[config.mk]
export PLATFORM = asap7
export DESIGN_NAME = uart_tx_arbiter
export DESIGN_NICKNAME = d
export VERILOG_FILES = /design/src/rtl/uart_arb_pkg.sv /design/src/rtl/uart_tx_arbiter_rr_pick.sv /design/src/rtl/uart_tx_arbiter.sv
export SDC_FILE = /design/constraint.sdc
export NUM_CORES = 1
export LEC_CHECK = 0
export BUFFER_PORTS_ARGS = -buffer_cell BUFx2_ASAP7_75t_R
export CORE_ASPECT_RATIO = 0.9
export CORE_UTILIZATION = 47
export CORNER = TC
export CTS_CLUSTER_SIZE = 14
export DETAILED_ROUTE_END_ITERATION = 16
export PLACE_DENSITY = 0.89
export SLEW_MARGIN = 40
export SYNTH_ARGS = -nofsm -noshare
export SYNTH_HDL_FRONTEND = slang
export SYNTH_SLANG_ARGS = --single-unit
[constraint.sdc]
# times in ps, capacitances in fF
create_clock -name clk -period 310 [get_ports clk]
set_clock_uncertainty 10 [all_clocks]
set_input_delay 62 -clock clk [delete_from_list [all_inputs] [get_ports clk]]
set_output_delay 62 -clock clk [all_outputs]
set_load 5 [all_outputs]
[src/rtl/uart_arb_pkg.sv]
// Shared definitions for the UART transmit arbiter and the character
// producers that share the UART.
//   arb_state_t : arbiter session state (3-bit encoding)
//   ASCII_*     : common characters used by the producers
package uart_arb_pkg;

    typedef enum logic [2:0] {
        S_IDLE  = 3'd0,
        S_ARB   = 3'd1,
        S_OWNED = 3'd2,
        S_DRAIN = 3'd3,
        S_GAP   = 3'd4
    } arb_state_t;

    localparam logic [7:0] ASCII_0     = 8'h30;
    localparam logic [7:0] ASCII_SPACE = 8'h20;
    localparam logic [7:0] ASCII_LF    = 8'h0A;

endpackage

[src/rtl/uart_tx_arbiter_rr_pick.sv]
// Round-robin picker (purely combinational).
// Searches upward from i_rr_ptr+1 with wrap-around and returns the first
// active request.
//   i_req      : request vector
//   i_rr_ptr   : index of the previous winner
//   o_pick     : one-hot winner (all zero when no request is active)
//   o_pick_idx : index of the winner (0 when no request is active)
module rr_pick
    import uart_arb_pkg::*;
#(
    parameter int N_REQ = 4,
    parameter int IDX_W = 2
) (
    input  logic [N_REQ-1:0] i_req,
    input  logic [IDX_W-1:0] i_rr_ptr,
    output logic [N_REQ-1:0] o_pick,
    output logic [IDX_W-1:0] o_pick_idx
);

    logic w_found;

    always_comb begin
        int cand;
        o_pick     = '0;
        o_pick_idx = '0;
        w_found    = 1'b0;
        cand       = 0;
        for (int k = 1; k <= N_REQ; k++) begin
            // rr_ptr < N_REQ and k <= N_REQ, so one conditional subtract
            // is a full modulo for any N_REQ.
            cand = int'(i_rr_ptr) + k;
            if (cand >= N_REQ) begin
                cand = cand - N_REQ;
            end
            if (!w_found && i_req[IDX_W'(cand)]) begin
                w_found                 = 1'b1;
                o_pick[IDX_W'(cand)]    = 1'b1;
                o_pick_idx              = IDX_W'(cand);
            end
        end
    end

endmodule

[src/rtl/uart_tx_arbiter.sv]
// Shares one UART transmitter between N_REQ character producers.
// Each producer holds req for a whole print session; sessions are granted
// one at a time, round-robin, and the owner's start/data are forwarded.
//   clk, rst       : system clock, asynchronous active-high reset
//   req            : per-requester session request (level)
//   req_start      : per-requester one-cycle start pulse
//   req_data       : per-requester character, slot i = [i*DATA_W +: DATA_W]
//   grant          : one-hot owner (registered)
//   req_busy       : owner sees uart_tx_busy, everyone else sees 1
//   uart_tx_busy   : busy from the UART TX core
//   uart_tx_start  : start pulse to the UART
//   uart_tx_data   : character to the UART (0 outside a session)
//   owner_id       : index of the owner, 0 when none
//   active         : high whenever the arbiter is not idle
//   drop_err       : sticky, a start pulse was discarded or hit a busy UART
//
// state   | meaning
// S_IDLE  | no session, waiting for any req
// S_ARB   | round-robin pick registered into grant/owner_id/rr_ptr
// S_OWNED | owner's start/data forwarded to the UART
// S_DRAIN | owner released, waiting for the UART to finish
// S_GAP   | IDLE_GAP quiet cycles before the next session
module uart_tx_arbiter
    import uart_arb_pkg::*;
#(
    parameter int N_REQ    = 4,
    parameter int DATA_W   = 8,
    parameter int IDLE_GAP = 2
) (
    input  logic                      clk,
    input  logic                      rst,
    input  logic [N_REQ-1:0]          req,
    input  logic [N_REQ-1:0]          req_start,
    input  logic [N_REQ*DATA_W-1:0]   req_data,
    output logic [N_REQ-1:0]          grant,
    output logic [N_REQ-1:0]          req_busy,
    input  logic                      uart_tx_busy,
    output logic                      uart_tx_start,
    output logic [DATA_W-1:0]         uart_tx_data,
    output logic [$clog2(N_REQ)-1:0]  owner_id,
    output logic                      active,
    output logic                      drop_err
);

    localparam int ID_W  = $clog2(N_REQ);
    localparam int GAP_W = (IDLE_GAP > 1) ? $clog2(IDLE_GAP) : 1;
    localparam logic [ID_W-1:0]  LAST_ID  = ID_W'(N_REQ - 1);
    localparam logic [GAP_W-1:0] GAP_LOAD = GAP_W'(IDLE_GAP - 1);

    arb_state_t         r_state,    w_state_nxt;
    logic [N_REQ-1:0]   r_grant,    w_grant_nxt;
    logic [ID_W-1:0]    r_owner_id, w_owner_nxt;
    logic [ID_W-1:0]    r_rr_ptr,   w_rr_nxt;
    logic [GAP_W-1:0]   r_gap_cnt,  w_gap_nxt;
    logic               r_drop_err, w_drop_nxt;

    logic [N_REQ-1:0]   w_pick;
    logic [ID_W-1:0]    w_pick_idx;
    logic               w_owned;
    logic               w_owner_req;
    logic               w_owner_start;
    logic               w_foreign_start;
    logic [N_REQ-1:0]   w_accept_mask;
    logic [DATA_W-1:0]  w_slot [N_REQ];

    rr_pick #(
        .N_REQ (N_REQ),
        .IDX_W (ID_W)
    ) u_rr_pick (
        .i_req      (req),
        .i_rr_ptr   (r_rr_ptr),
        .o_pick     (w_pick),
        .o_pick_idx (w_pick_idx)
    );

    for (genvar g = 0; g < N_REQ; g++) begin : g_slot
        assign w_slot[g] = req_data[g*DATA_W +: DATA_W];
    end

    assign w_owned         = (r_state == S_OWNED);
    assign w_accept_mask   = w_owned ? r_grant : '0;
    assign w_owner_req     = |(req & r_grant);
    assign w_owner_start   = |(req_start & w_accept_mask);
    assign w_foreign_start = |(req_start & ~w_accept_mask);

    assign grant         = r_grant;
    assign owner_id      = r_owner_id;
    assign active        = (r_state != S_IDLE);
    assign drop_err      = r_drop_err;
    assign uart_tx_start = w_owner_start;
    assign uart_tx_data  = w_owned ? w_slot[r_owner_id] : '0;
    // grant is one-hot, so only the owner's bit follows the UART busy.
    assign req_busy      = w_owned ? (~r_grant | {N_REQ{uart_tx_busy}}) : '1;

    always_comb begin
        w_state_nxt = r_state;
        w_grant_nxt = r_grant;
        w_owner_nxt = r_owner_id;
        w_rr_nxt    = r_rr_ptr;
        w_gap_nxt   = r_gap_cnt;
        // A busy UART still receives the owner's start; it is only flagged.
        w_drop_nxt  = r_drop_err | w_foreign_start | (w_owner_start & uart_tx_busy);
        case (r_state)
            S_IDLE: begin
                if (|req) w_state_nxt = S_ARB;
            end
            S_ARB: begin
                if (|req) begin
                    w_grant_nxt = w_pick;
                    w_owner_nxt = w_pick_idx;
                    w_rr_nxt    = w_pick_idx;
                    w_state_nxt = S_OWNED;
                end else begin
                    w_state_nxt = S_IDLE;
                end
            end
            S_OWNED: begin
                if (!w_owner_req) begin
                    w_grant_nxt = '0;
                    w_owner_nxt = '0;
                    w_state_nxt = S_DRAIN;
                end
            end
            S_DRAIN: begin
                if (!uart_tx_busy) begin
                    w_gap_nxt   = GAP_LOAD;
                    w_state_nxt = S_GAP;
                end
            end
            S_GAP: begin
                if (r_gap_cnt == '0) begin
                    w_state_nxt = S_IDLE;
                end else begin
                    w_gap_nxt = r_gap_cnt - 1'b1;
                end
            end
            default: begin
                w_state_nxt = S_IDLE;
            end
        endcase
    end

    always_ff @(posedge clk or posedge rst) begin
        if (rst) begin
            r_state    <= S_IDLE;
            r_grant    <= '0;
            r_owner_id <= '0;
            r_rr_ptr   <= LAST_ID;
            r_gap_cnt  <= '0;
            r_drop_err <= 1'b0;
        end else begin
            r_state    <= w_state_nxt;
            r_grant    <= w_grant_nxt;
            r_owner_id <= w_owner_nxt;
            r_rr_ptr   <= w_rr_nxt;
            r_gap_cnt  <= w_gap_nxt;
            r_drop_err <= w_drop_nxt;
        end
    end

endmodule

==> metrics.yaml, run 1 <==
sta:
  fin_crit_ps: 335
  worstMarginPinSlew_ps: 103
  worst_slack_ps: -25.1
  max_freq_mhz: 2980
  setup_viol: 8
  tns_ps: -184
  relSlewSlack: 0.678
  hold_ws_ps: 31.0
  slew_violations: 0
  finalCritPeriodShare: 1.08
  hold_viol_final: 0
  rsz0062_at_grt: "yes"
layout:
  post-route-util: 0.717
  layout_commonest_cell: "BUFx2"
  syn2layout_area_growth_pct: 45.7
  num_antenna_cells: 0
  layout_common_cells: "53 x BUFx2, 25 x AO21x1, 18 x AND2x2, 18 x BUFx3, 14 x INVx1"
  nets: 272
  drive_gt1_frac: 0.557
synthesis:
  syn_inst: 149
  yosysWarningCount: 1
  synth_top_cell_area_share: 0.255
  yosys.area.top_type: "DFFASRHQNx1"
  synth_cell_type_count: 26
  synth.area.top_cells: "DFFASRHQNx1 25%, AO21x1 13%, AND2x2 10%"
  synth_area_um2: 16.4
  synth-seq-cells: 11
  synth.avg_cell_area_um2: 0.110
  synthFlopType: "DFFASRHQNx1"
  synth_seq_area_share: 0.255
  async_flop_share: 1.00
clocking:
  numCtsBuffers: 3
  cts_root_buf: "BUFx2"
  clkTransAtPathRegs_ps: 22
  hold_buffers: 0
  h-tree-depth: 1
  cts_sinks: 11
  cts_buffer_depth: 2
  cts_tree: "built"
  clock_latency_ps: 40
worst_setup_path:
  crit_buf_inv: 2
  cp-end-kind: "output pin"
  slowest_delay_ps: 68
  startpoint_type: "register"
  slowest_stage: "DFFASRHQNx1"
  critical_path.max_fanout: 7
  path_cells: "BUFx3 -> AND2x2 -> AO21x1 -> OR2x2 -> OA211x2 -> BUFx6f"
  cp.depth: 6
  rrSetupSlack_ps: 49
  rr_worst_depth: 6
  critical_path_required_ps: 238
  path_class: "reg2out"
  cp_data_arrival_time_ps: 263
  critPathTopFamily: "flip-flops"
flow_run:
  maxCapViolCount: 0
power:
  p_per_area_nw_per_um2: 19200
  total_power_mw: 0.457
  power_leakage_nw: 20.6
  ir_worst_vdd_uv: 5080
grt:
  grt.total_usage: 0.0862
  grt_pass1_vias: 1600
  grt_pass1_wl_um: 686
  gr-total-overflow: 0
  grt_max_degree: 15
placed_design:
  place_congestion: 0.503
  dp_hpwl_um: 332
  pre_cts_ws_ps: 16.0
  port_buffers: 59
detailed_routing:
  route.m4.wl_um: 44
  wl_per_cell_um: 1.59
  routedLengthm2_um: 139
  routed-wl-m3_um: 200
  viasPerCell: 6.26
  num_vias: 1677
  wl_um: 427
  dr.pass1.iters: 2
  drtAntennaViolNets: 0
  top_layer_used: "M5"
  drc: 0
  drt_iter0_drc: 27
die:
  die_h_um: 7.60
  die_w_um: 8.22
  start_util: 0.492
  core_area_um2: 33.2
  fp.dieArea_um2: 62.4
  rows: 20
  ios: 64
min_path:
  hp-class: "in2async"
outcome:
  status: "complete, but fails checks"
  violations: "negative setup slack"
[kinds of logic after synthesis]
| group | count (synthesis) | synth area share |
|---|---|---|
| DFF | 11 | 0.255 |
| AOI/OAI and AO/OA | 54 | 0.339 |
| other | 2 | 0.00535 |
| and+or+nand+nor | 52 | 0.291 |
| buffers and inverters | 30 | 0.111 |
[area by class of cell]
class,instances,area (um2)
repair buffers,75,6.31
flip-flops and latches,11,4.17
inverters,17,0.787
well taps,40,1.17
clock buffers,4,0.292
tie cells,15,0.656
fillers,203,9.40
multi-input cells,106,10.5
[cells in the mapped netlist, types with 2 or more instances]
| cell type | n |
|---|---|
| AND2x2 | 19 |
| OA21x2 | 7 |
| OA211x2 | 9 |
| AO22x1 | 3 |
| NOR2x1 | 3 |
| OAI21x1 | 5 |
| AO32x1 | 3 |
| OR2x2 | 9 |
| AO21x1 | 25 |
| OR3x1 | 7 |
| DFFASRHQNx1 | 11 |
| NAND2x1 | 5 |
| INVx2 | 2 |
| AND4x1 | 3 |
| BUFx2 | 11 |
| OR4x1 | 3 |
| INVx1 | 15 |
[registers in the layout, summed over array words and instances, names as in the netlist]
| signal | cells |
|---|---|
| drop_err | 1 |
| grant | 2 |
| owner_id | 2 |
| r_gap_cnt | 1 |
| r_rr_ptr | 2 |
| r_state | 3 |
[final timing paths]
check                                   startpoint                      end
max                        owner_id[1]$_DFFE_PP0P_          uart_tx_data[0]
min                                            rst       drop_err$_DFF_PP0_
max reg2reg                 r_state[1]$_DFFE_PP0P_  r_rr_ptr[1]$_DFFE_PP1P_
min reg2reg                  r_gap_cnt$_DFFE_PP0P_    r_gap_cnt$_DFFE_PP0P_
max in group asynchronous                      rst  r_rr_ptr[1]$_DFFE_PP1P_
min in group clk                            req[1]     grant[1]$_DFFE_PP0P_
[power by group]
part           switching (mW)  total (mW)  internal (mW)
clock                  0.0143      0.0274         0.0131
combinational           0.166       0.344          0.178
sequential             0.0221      0.0863         0.0642
[per-layer routing]
layer,vias to the layer above,track usage
M7,-,0
M6,0,0
M5,0,0.0565
M4,47,0.0266
M3,126,0.173
M2,849,0.169
M1,655,-
[per-stage QoR]
stage | cell area, um2 | cells
finish | 23.8 | 268
global route | 23.8 | 268
CTS | 23.4 | 265
detailed placement | 22.1 | 256
global placement | 22.1 | 256
floorplan | 16.9 | 162
[what timing repair did]
item / in CTS / in global routing
pin swaps: 5 / 3
setup endpoints to repair: 10 / 11
setup buffers: 5 / 3
gates resized for setup: 25 / 4
Note: power is estimated with default switching activity, not from simulation.
==> run 2, diff against run 1 <==
--- a/config.mk
+++ b/config.mk
@@ -5,13 +5,14 @@
 export SDC_FILE = /design/constraint.sdc
 export NUM_CORES = 1
 export LEC_CHECK = 0
+export ABC_AREA = 1
 export BUFFER_PORTS_ARGS = -buffer_cell BUFx2_ASAP7_75t_R
 export CORE_ASPECT_RATIO = 0.9
-export CORE_UTILIZATION = 47
+export CORE_UTILIZATION = 50
 export CORNER = TC
 export CTS_CLUSTER_SIZE = 14
 export DETAILED_ROUTE_END_ITERATION = 16
-export PLACE_DENSITY = 0.89
+export PLACE_DENSITY = 0.9
 export SLEW_MARGIN = 40
 export SYNTH_ARGS = -nofsm -noshare
 export SYNTH_HDL_FRONTEND = slang
==> run 2 against run 1 <==
The flow now finishes without violations. Global-route usage decreased by 0.63 points. Via count rose by 8.8%. Sequential share of layout area down 2.4 points. Clock power grew 2%. Hold slack lost 2.7 ps. Flip-flop and latch count unchanged. Total power rose by 26%. Maximum frequency grew 8.8%. Combinational power is 37% higher. Non-clock buffer count unchanged. Final cell count grew 9.7%.
==> metrics.yaml, run 2 <==
worst_setup_path:
  critical_path.max_fanout: 3
  startpoint_type: "register"
  rr_worst_depth: 7
  slowest_delay_ps: 66
  path_class: "reg2out"
  rrSetupSlack_ps: 12
  cp-end-kind: "output pin"
  crit_buf_inv: 1
  cp.depth: 5
  cp_data_arrival_time_ps: 236
  critical_path_required_ps: 238
  path_cells: "NAND2x1 -> NOR2x1 -> AND2x4 -> AO32x1 -> BUFx3"
  slowest_stage: "DFFASRHQNx1"
  critPathTopFamily: "simple AND/OR/NAND/NOR gates"
layout:
  drive_gt1_frac: 0.571
  layout_commonest_cell: "BUFx2"
  num_antenna_cells: 0
  regMostFlops: "r_state"
  nets: 296
  design_area_um2: 27.6
  largest_reg_flops: 3
  layout_common_cells: "52 x BUFx2, 43 x OA21x2, 16 x INVx1, 16 x NAND2x1"
  post-route-util: 0.738
  syn2layout_area_growth_pct: 38.9
  final_cells: 294
sta:
  rsz0062_at_grt: "yes"
  max_freq_mhz: 3250
  finalCritPeriodShare: 0.993
  setup_viol: 0
  hold_ws_ps: 28.4
  slew_violations: 0
  fin_crit_ps: 308
  hold_viol_final: 0
  relSlewSlack: 0.686
  worstMarginPinSlew_ps: 100
synthesis:
  synth_most_common_cell: "OA21x2"
  yosysWarningCount: 1
  syn_inst: 172
  synthTopCellsByCount: "43 x OA21x2, 18 x INVx1, 16 x NAND2x1"
  synth-seq-cells: 11
  synth_seq_area_share: 0.210
  synthFlopType: "DFFASRHQNx1"
  synth.area.top_cells: "OA21x2 22%, DFFASRHQNx1 21%, NAND2x1 7.1%"
  yosys.area.top_type: "OA21x2"
  synth_area_um2: 19.8
  synth_cell_type_count: 33
  synth_top_cell_area_share: 0.221
  async_flop_share: 1.00
  synth.avg_cell_area_um2: 0.115
placed_design:
  dpl_cell_area_um2: 25.5
  dp_hpwl_um: 353
  dp.cells: 281
  place_congestion: 0.519
  port_buffers: 59
die:
  rows: 21
  start_util: 0.531
  core_area_um2: 37.4
  die_w_um: 8.64
  ios: 64
  die_h_um: 7.98
  fp.dieArea_um2: 68.9
clocking:
  cts_sinks: 11
  clock_latency_ps: 41
  cts_tree: "built"
  cts_buffer_depth: 2
  hold_buffers: 0
  numCtsBuffers: 3
  cts_root_buf: "BUFx2"
  h-tree-depth: 1
  clkTransAtPathRegs_ps: 22
min_path:
  hp-class: "in2async"
grt:
  grt_max_degree: 18
  grt_pass1_vias: 1576
  grt.total_usage: 0.0799
  grt_pass1_wl_um: 713
  gr-total-overflow: 0
detailed_routing:
  dr.pass1.iters: 2
  viasPerCell: 6.20
  wl_um: 494
  drc: 0
  drt_iter0_drc: 15
  drtAntennaViolNets: 0
  wl_per_cell_um: 1.68
  num_vias: 1824
power:
  intPower_mw: 0.293
  clockPowerShare: 0.048
  switchingPower_mw: 0.283
  swShare: 0.492
  power_leakage_nw: 24.6
  p_per_area_nw_per_um2: 20900
  total_power_mw: 0.577
  ir_worst_vdd_uv: 6080
  p_comb_frac: 0.818
  pwr-share-seq: 0.134
flow_run:
  maxCapViolCount: 0
outcome:
  status: "completed"
run 2: layer usage:
layer,wire length (um),vias up,part of all wire,GRT usage
M7,0,-,0,0
M6,0,0,0,0
M5,21,0,0.043,0.0333
M4,57,31,0.12,0.0247
M3,223,149,0.45,0.136
M2,191,929,0.39,0.199
M1,-,715,-,-
run 2: path summary, 6_finish.rpt:
check,endpoint,from
max,uart_tx_start,r_state[2]$_DFFE_PP0P_
min,r_state[0]$_DFFE_PP0P_,rst
max reg2reg,owner_id[0]$_DFFE_PP0P_,r_rr_ptr[1]$_DFFE_PP1P_
min reg2reg,r_gap_cnt$_DFFE_PP0P_,r_gap_cnt$_DFFE_PP0P_
max in group asynchronous,r_rr_ptr[0]$_DFFE_PP1P_,rst
min in group clk,drop_err$_DFF_PP0_,uart_tx_busy
run 2: kinds of logic after synthesis:
group                     share of synthesized area
other                                       0.00441
DFF                                           0.210
buffers and inverters                         0.104
xor gates and xnor gates                    0.00882
AOI/OAI and AO/OA                             0.370
and+or+nand+nor                               0.303
run 2: repair_timing:
item	in CTS	in global routing
endpoints found under the setup margin	10	10
pin swaps	2	2
resized for setup	8	31
setup buffers	1	8
run 2: per-stage QoR:
step                setup WS, ps  setup TNS, ps
floorplan                   18.8              0
global placement            21.3              0
detailed placement          16.1              0
CTS                        -2.70          -2.70
global route               -6.33          -45.8
finish                      2.04              0
run 2: cell type report:
class / count / area (um2)
sequential: 11 / 4.17
inverter: 20 / 0.948
tie: 15 / 0.656
multi-input combinational: 127 / 13.6
clock buffer: 4 / 0.292
timing repair buffer: 75 / 6.62
fill: 170 / 9.80
tap: 42 / 1.22
run 2: power by group through the flow:
stage	Combinational, mW	Sequential, mW	Clock, mW
finish	0.472	0.0770	0.0279
global route	0.489	0.0781	0.0292
CTS	0.426	0.0769	0.0275
floorplan	0.366	0.0759	0
global placement	0.415	0.0766	0
detailed placement	0.418	0.0772	0
==> run 3, diff against run 2 <==
--- a/config.mk
+++ b/config.mk
@@ -8,12 +8,14 @@
 export ABC_AREA = 1
 export BUFFER_PORTS_ARGS = -buffer_cell BUFx2_ASAP7_75t_R
 export CORE_ASPECT_RATIO = 0.9
-export CORE_UTILIZATION = 50
+export CORE_UTILIZATION = 53
 export CORNER = TC
 export CTS_CLUSTER_SIZE = 14
 export DETAILED_ROUTE_END_ITERATION = 16
-export PLACE_DENSITY = 0.9
+export PLACE_DENSITY = 0.91
 export SLEW_MARGIN = 40
 export SYNTH_ARGS = -nofsm -noshare
 export SYNTH_HDL_FRONTEND = slang
+export SYNTH_HIERARCHICAL = 1
+export SYNTH_MINIMUM_KEEP_SIZE = 0
 export SYNTH_SLANG_ARGS = --single-unit
==> run 3 against run 2 <==
Sequential power grew 27%. Total power grew 24%. First-iteration DRC count rose by 60%. Final cell count grew 21%. Area after synthesis up 30%. Critical endpoint unchanged. Via count is 21% higher. Register-to-register slack worse by 6 ps. Utilization fell by 3.0 points. Critical path depth increased by 1. Die area rose by 17%. Maximum frequency is 5.6% lower. Final area grew 21%. The flow now finishes with violations (negative setup slack).
==> metrics.yaml, run 3 <==
sta:
  worst_slack_ps: -16.1
  slew_violations: 0
  hold_viol_final: 0
  relSlewSlack: 0.624
  fin_crit_ps: 326
  rsz0062_at_grt: "yes"
  max_freq_mhz: 3070
  setup_viol: 9
  worstMarginPinSlew_ps: 120
  finalCritPeriodShare: 1.05
die:
  die_h_um: 8.62
  rows: 24
  fp.dieArea_um2: 80.6
  core_area_um2: 47.2
  start_util: 0.546
  ios: 64
  die_w_um: 9.36
grt:
  grt.total_usage: 0.0818
  gr-total-overflow: 0
  grt_max_degree: 19
  grt_pass1_vias: 1962
  grt_pass1_wl_um: 873
power:
  p_per_area_nw_per_um2: 21300
  ir_worst_vdd_uv: 4280
  total_power_mw: 0.714
  power_leakage_nw: 26.9
synthesis:
  synth-seq-cells: 13
  synth_seq_area_share: 0.191
  synth_most_common_cell: "OA21x2"
  yosysWarningCount: 33
  synth_top_cell_area_share: 0.191
  syn_inst: 217
  async_flop_share: 1.00
  synthTopCellsByCount: "41 x OA21x2, 23 x INVx1, 22 x NAND2x1"
  yosys.area.top_type: "DFFASRHQNx1"
  synthFlopType: "DFFASRHQNx1"
  synth.avg_cell_area_um2: 0.119
  synth.area.top_cells: "DFFASRHQNx1 19%, OA21x2 16%, NAND2x1 7.5%"
  synth_cell_type_count: 33
  synth_area_um2: 25.8
detailed_routing:
  routedLengthm2_um: 216
  wl_um: 578
  num_vias: 2212
  drc: 0
  wl_per_cell_um: 1.62
  routed-wl-m3_um: 277
  viasPerCell: 6.21
  drtAntennaViolNets: 0
  drt_iter0_drc: 24
  route.m4.wl_um: 52
  dr.pass1.iters: 2
layout:
  layout_commonest_cell: "BUFx2"
  layout_common_cells: "62 x BUFx2, 41 x OA21x2, 26 x BUFx3"
  syn2layout_area_growth_pct: 29.6
  largest_reg_flops: 4
  fillers: 220
  num_antenna_cells: 0
  multiInputGateArea_um2: 17.9
  drive_gt1_frac: 0.552
  seqCellArea_um2: 4.93
  nets: 352
clocking:
  clock_latency_ps: 42
  cts_tree: "built"
  cts_sinks: 13
  h-tree-depth: 1
  numCtsBuffers: 3
  cts_root_buf: "BUFx2"
  clkTransAtPathRegs_ps: 25
  cts_buffer_depth: 2
  hold_buffers: 0
worst_setup_path:
  startpoint_type: "register"
  critical_path.max_fanout: 5
  path_class: "reg2out"
  crit_path_start: "r_state[2]$_DFFE_PP0P_"
  cp-end-kind: "output pin"
  r2r-start: "r_rr_ptr[0]$_DFFE_PP1P_"
  rr_worst_depth: 10
  cp_data_arrival_time_ps: 254
  critical_path_required_ps: 238
min_path:
  min_path_cells: 3
  hold_path.startpoint: "uart_tx_busy"
  hp-class: "in2reg"
placed_design:
  port_buffers: 63
  pre_cts_ws_ps: 7.36
  place_congestion: 0.536
  dp_hpwl_um: 454
flow_run:
  maxCapViolCount: 0
outcome:
  violations: "negative setup slack"
  status: "complete, but fails checks"
==> run 3: cell types whose count changed in the layout (fill, tap and decap cells not counted), sizes merged, moves of 6 or more <==
cell,before,now
BUF,79,90
NOR3,1,7
NAND2,19,32
NOR2,16,25
NAND3,3,10
INV,20,29
AO21,4,11
==> run 3: logic make-up after synthesis <==
| logic type | after synthesis | synth area share |
|---|---|---|
| simple gates | 92 | 0.400 |
| compound gates | 68 | 0.277 |
| buf+inv | 41 | 0.122 |
| flops | 13 | 0.191 |
| other cells | 2 | 0.00339 |
| xor+xnor | 1 | 0.00621 |
==> run 3: path summary, 6_finish.rpt <==
path	to	slack (ps)
max in group asynchronous	r_rr_ptr[0]$_DFFE_PP1P_	198
max reg2reg	owner_id[1]$_DFFE_PP0P_	6
min	drop_err$_DFF_PP0_	32
max	uart_tx_start	-16
min reg2reg	drop_err$_DFF_PP0_	67
min in group asynchronous	r_gap_cnt$_DFFE_PP0P_	34
==> run 3: where the power goes <==
| group | total, mW | switching [mW] | internal, mW |
|---|---|---|---|
| Sequential | 0.0975 | 0.0224 | 0.0751 |
| Combinational | 0.587 | 0.332 | 0.255 |
| Clock | 0.0293 | 0.0162 | 0.0131 |
==> run 3: through the flow <==
| step | utilization | hold WS [ps] | TNS (ps) | instance area (um2) | std cells |
|---|---|---|---|---|---|
| after detailed placement | 0.673 | 68.5 | 0 | 31.8 | 341 |
| after global routing | 0.708 | 30.2 | -232 | 33.4 | 356 |
| after CTS | 0.686 | 30.6 | -114 | 32.4 | 348 |
| after global placement | 0.673 | 68.3 | 0 | 31.8 | 341 |
| final | 0.708 | 31.8 | -138 | 33.4 | 356 |
| after floorplan | - | 53.4 | 0 | 26.4 | 230 |
==> run 3: layer usage <==
metal | share of wire | global-route usage | vias to the layer above
M2 | 0.37 | 0.192 | 1158
M1 | - | - | 873
M3 | 0.48 | 0.153 | 140
M5 | 0.057 | 0.0409 | 0
M6 | 0 | 0 | 0
M7 | 0 | 0 | -
M4 | 0.090 | 0.0142 | 41
==> run 3: layout make-up <==
cell class,count,area share
Sequential cell,13,0.147
Tie cell,15,0.0196
Timing Repair Buffer,86,0.203
Inverter,29,0.0445
Multi-Input combinational cell,161,0.535
Tap cell,48,0.0418
Clock buffer,4,0.00872
==> run 3: critical path: stages (launching register included) <==
cell,delay (ps)
DFFASRHQNx1,72
NAND2x2,30
NOR2x2,25
NAND3x1,23
NAND2x1,14
OR2x2,26
BUFx6f,20
==> run 3: what timing repair did <==
action | in CTS | in global routing
gates resized for setup | 4 | 10
setup endpoints to repair | 9 | 18
pin swaps | 4 | 6
endpoints found under the hold margin | 0 | 0
cloned | 0 | 1
setup buffers | 3 | 7
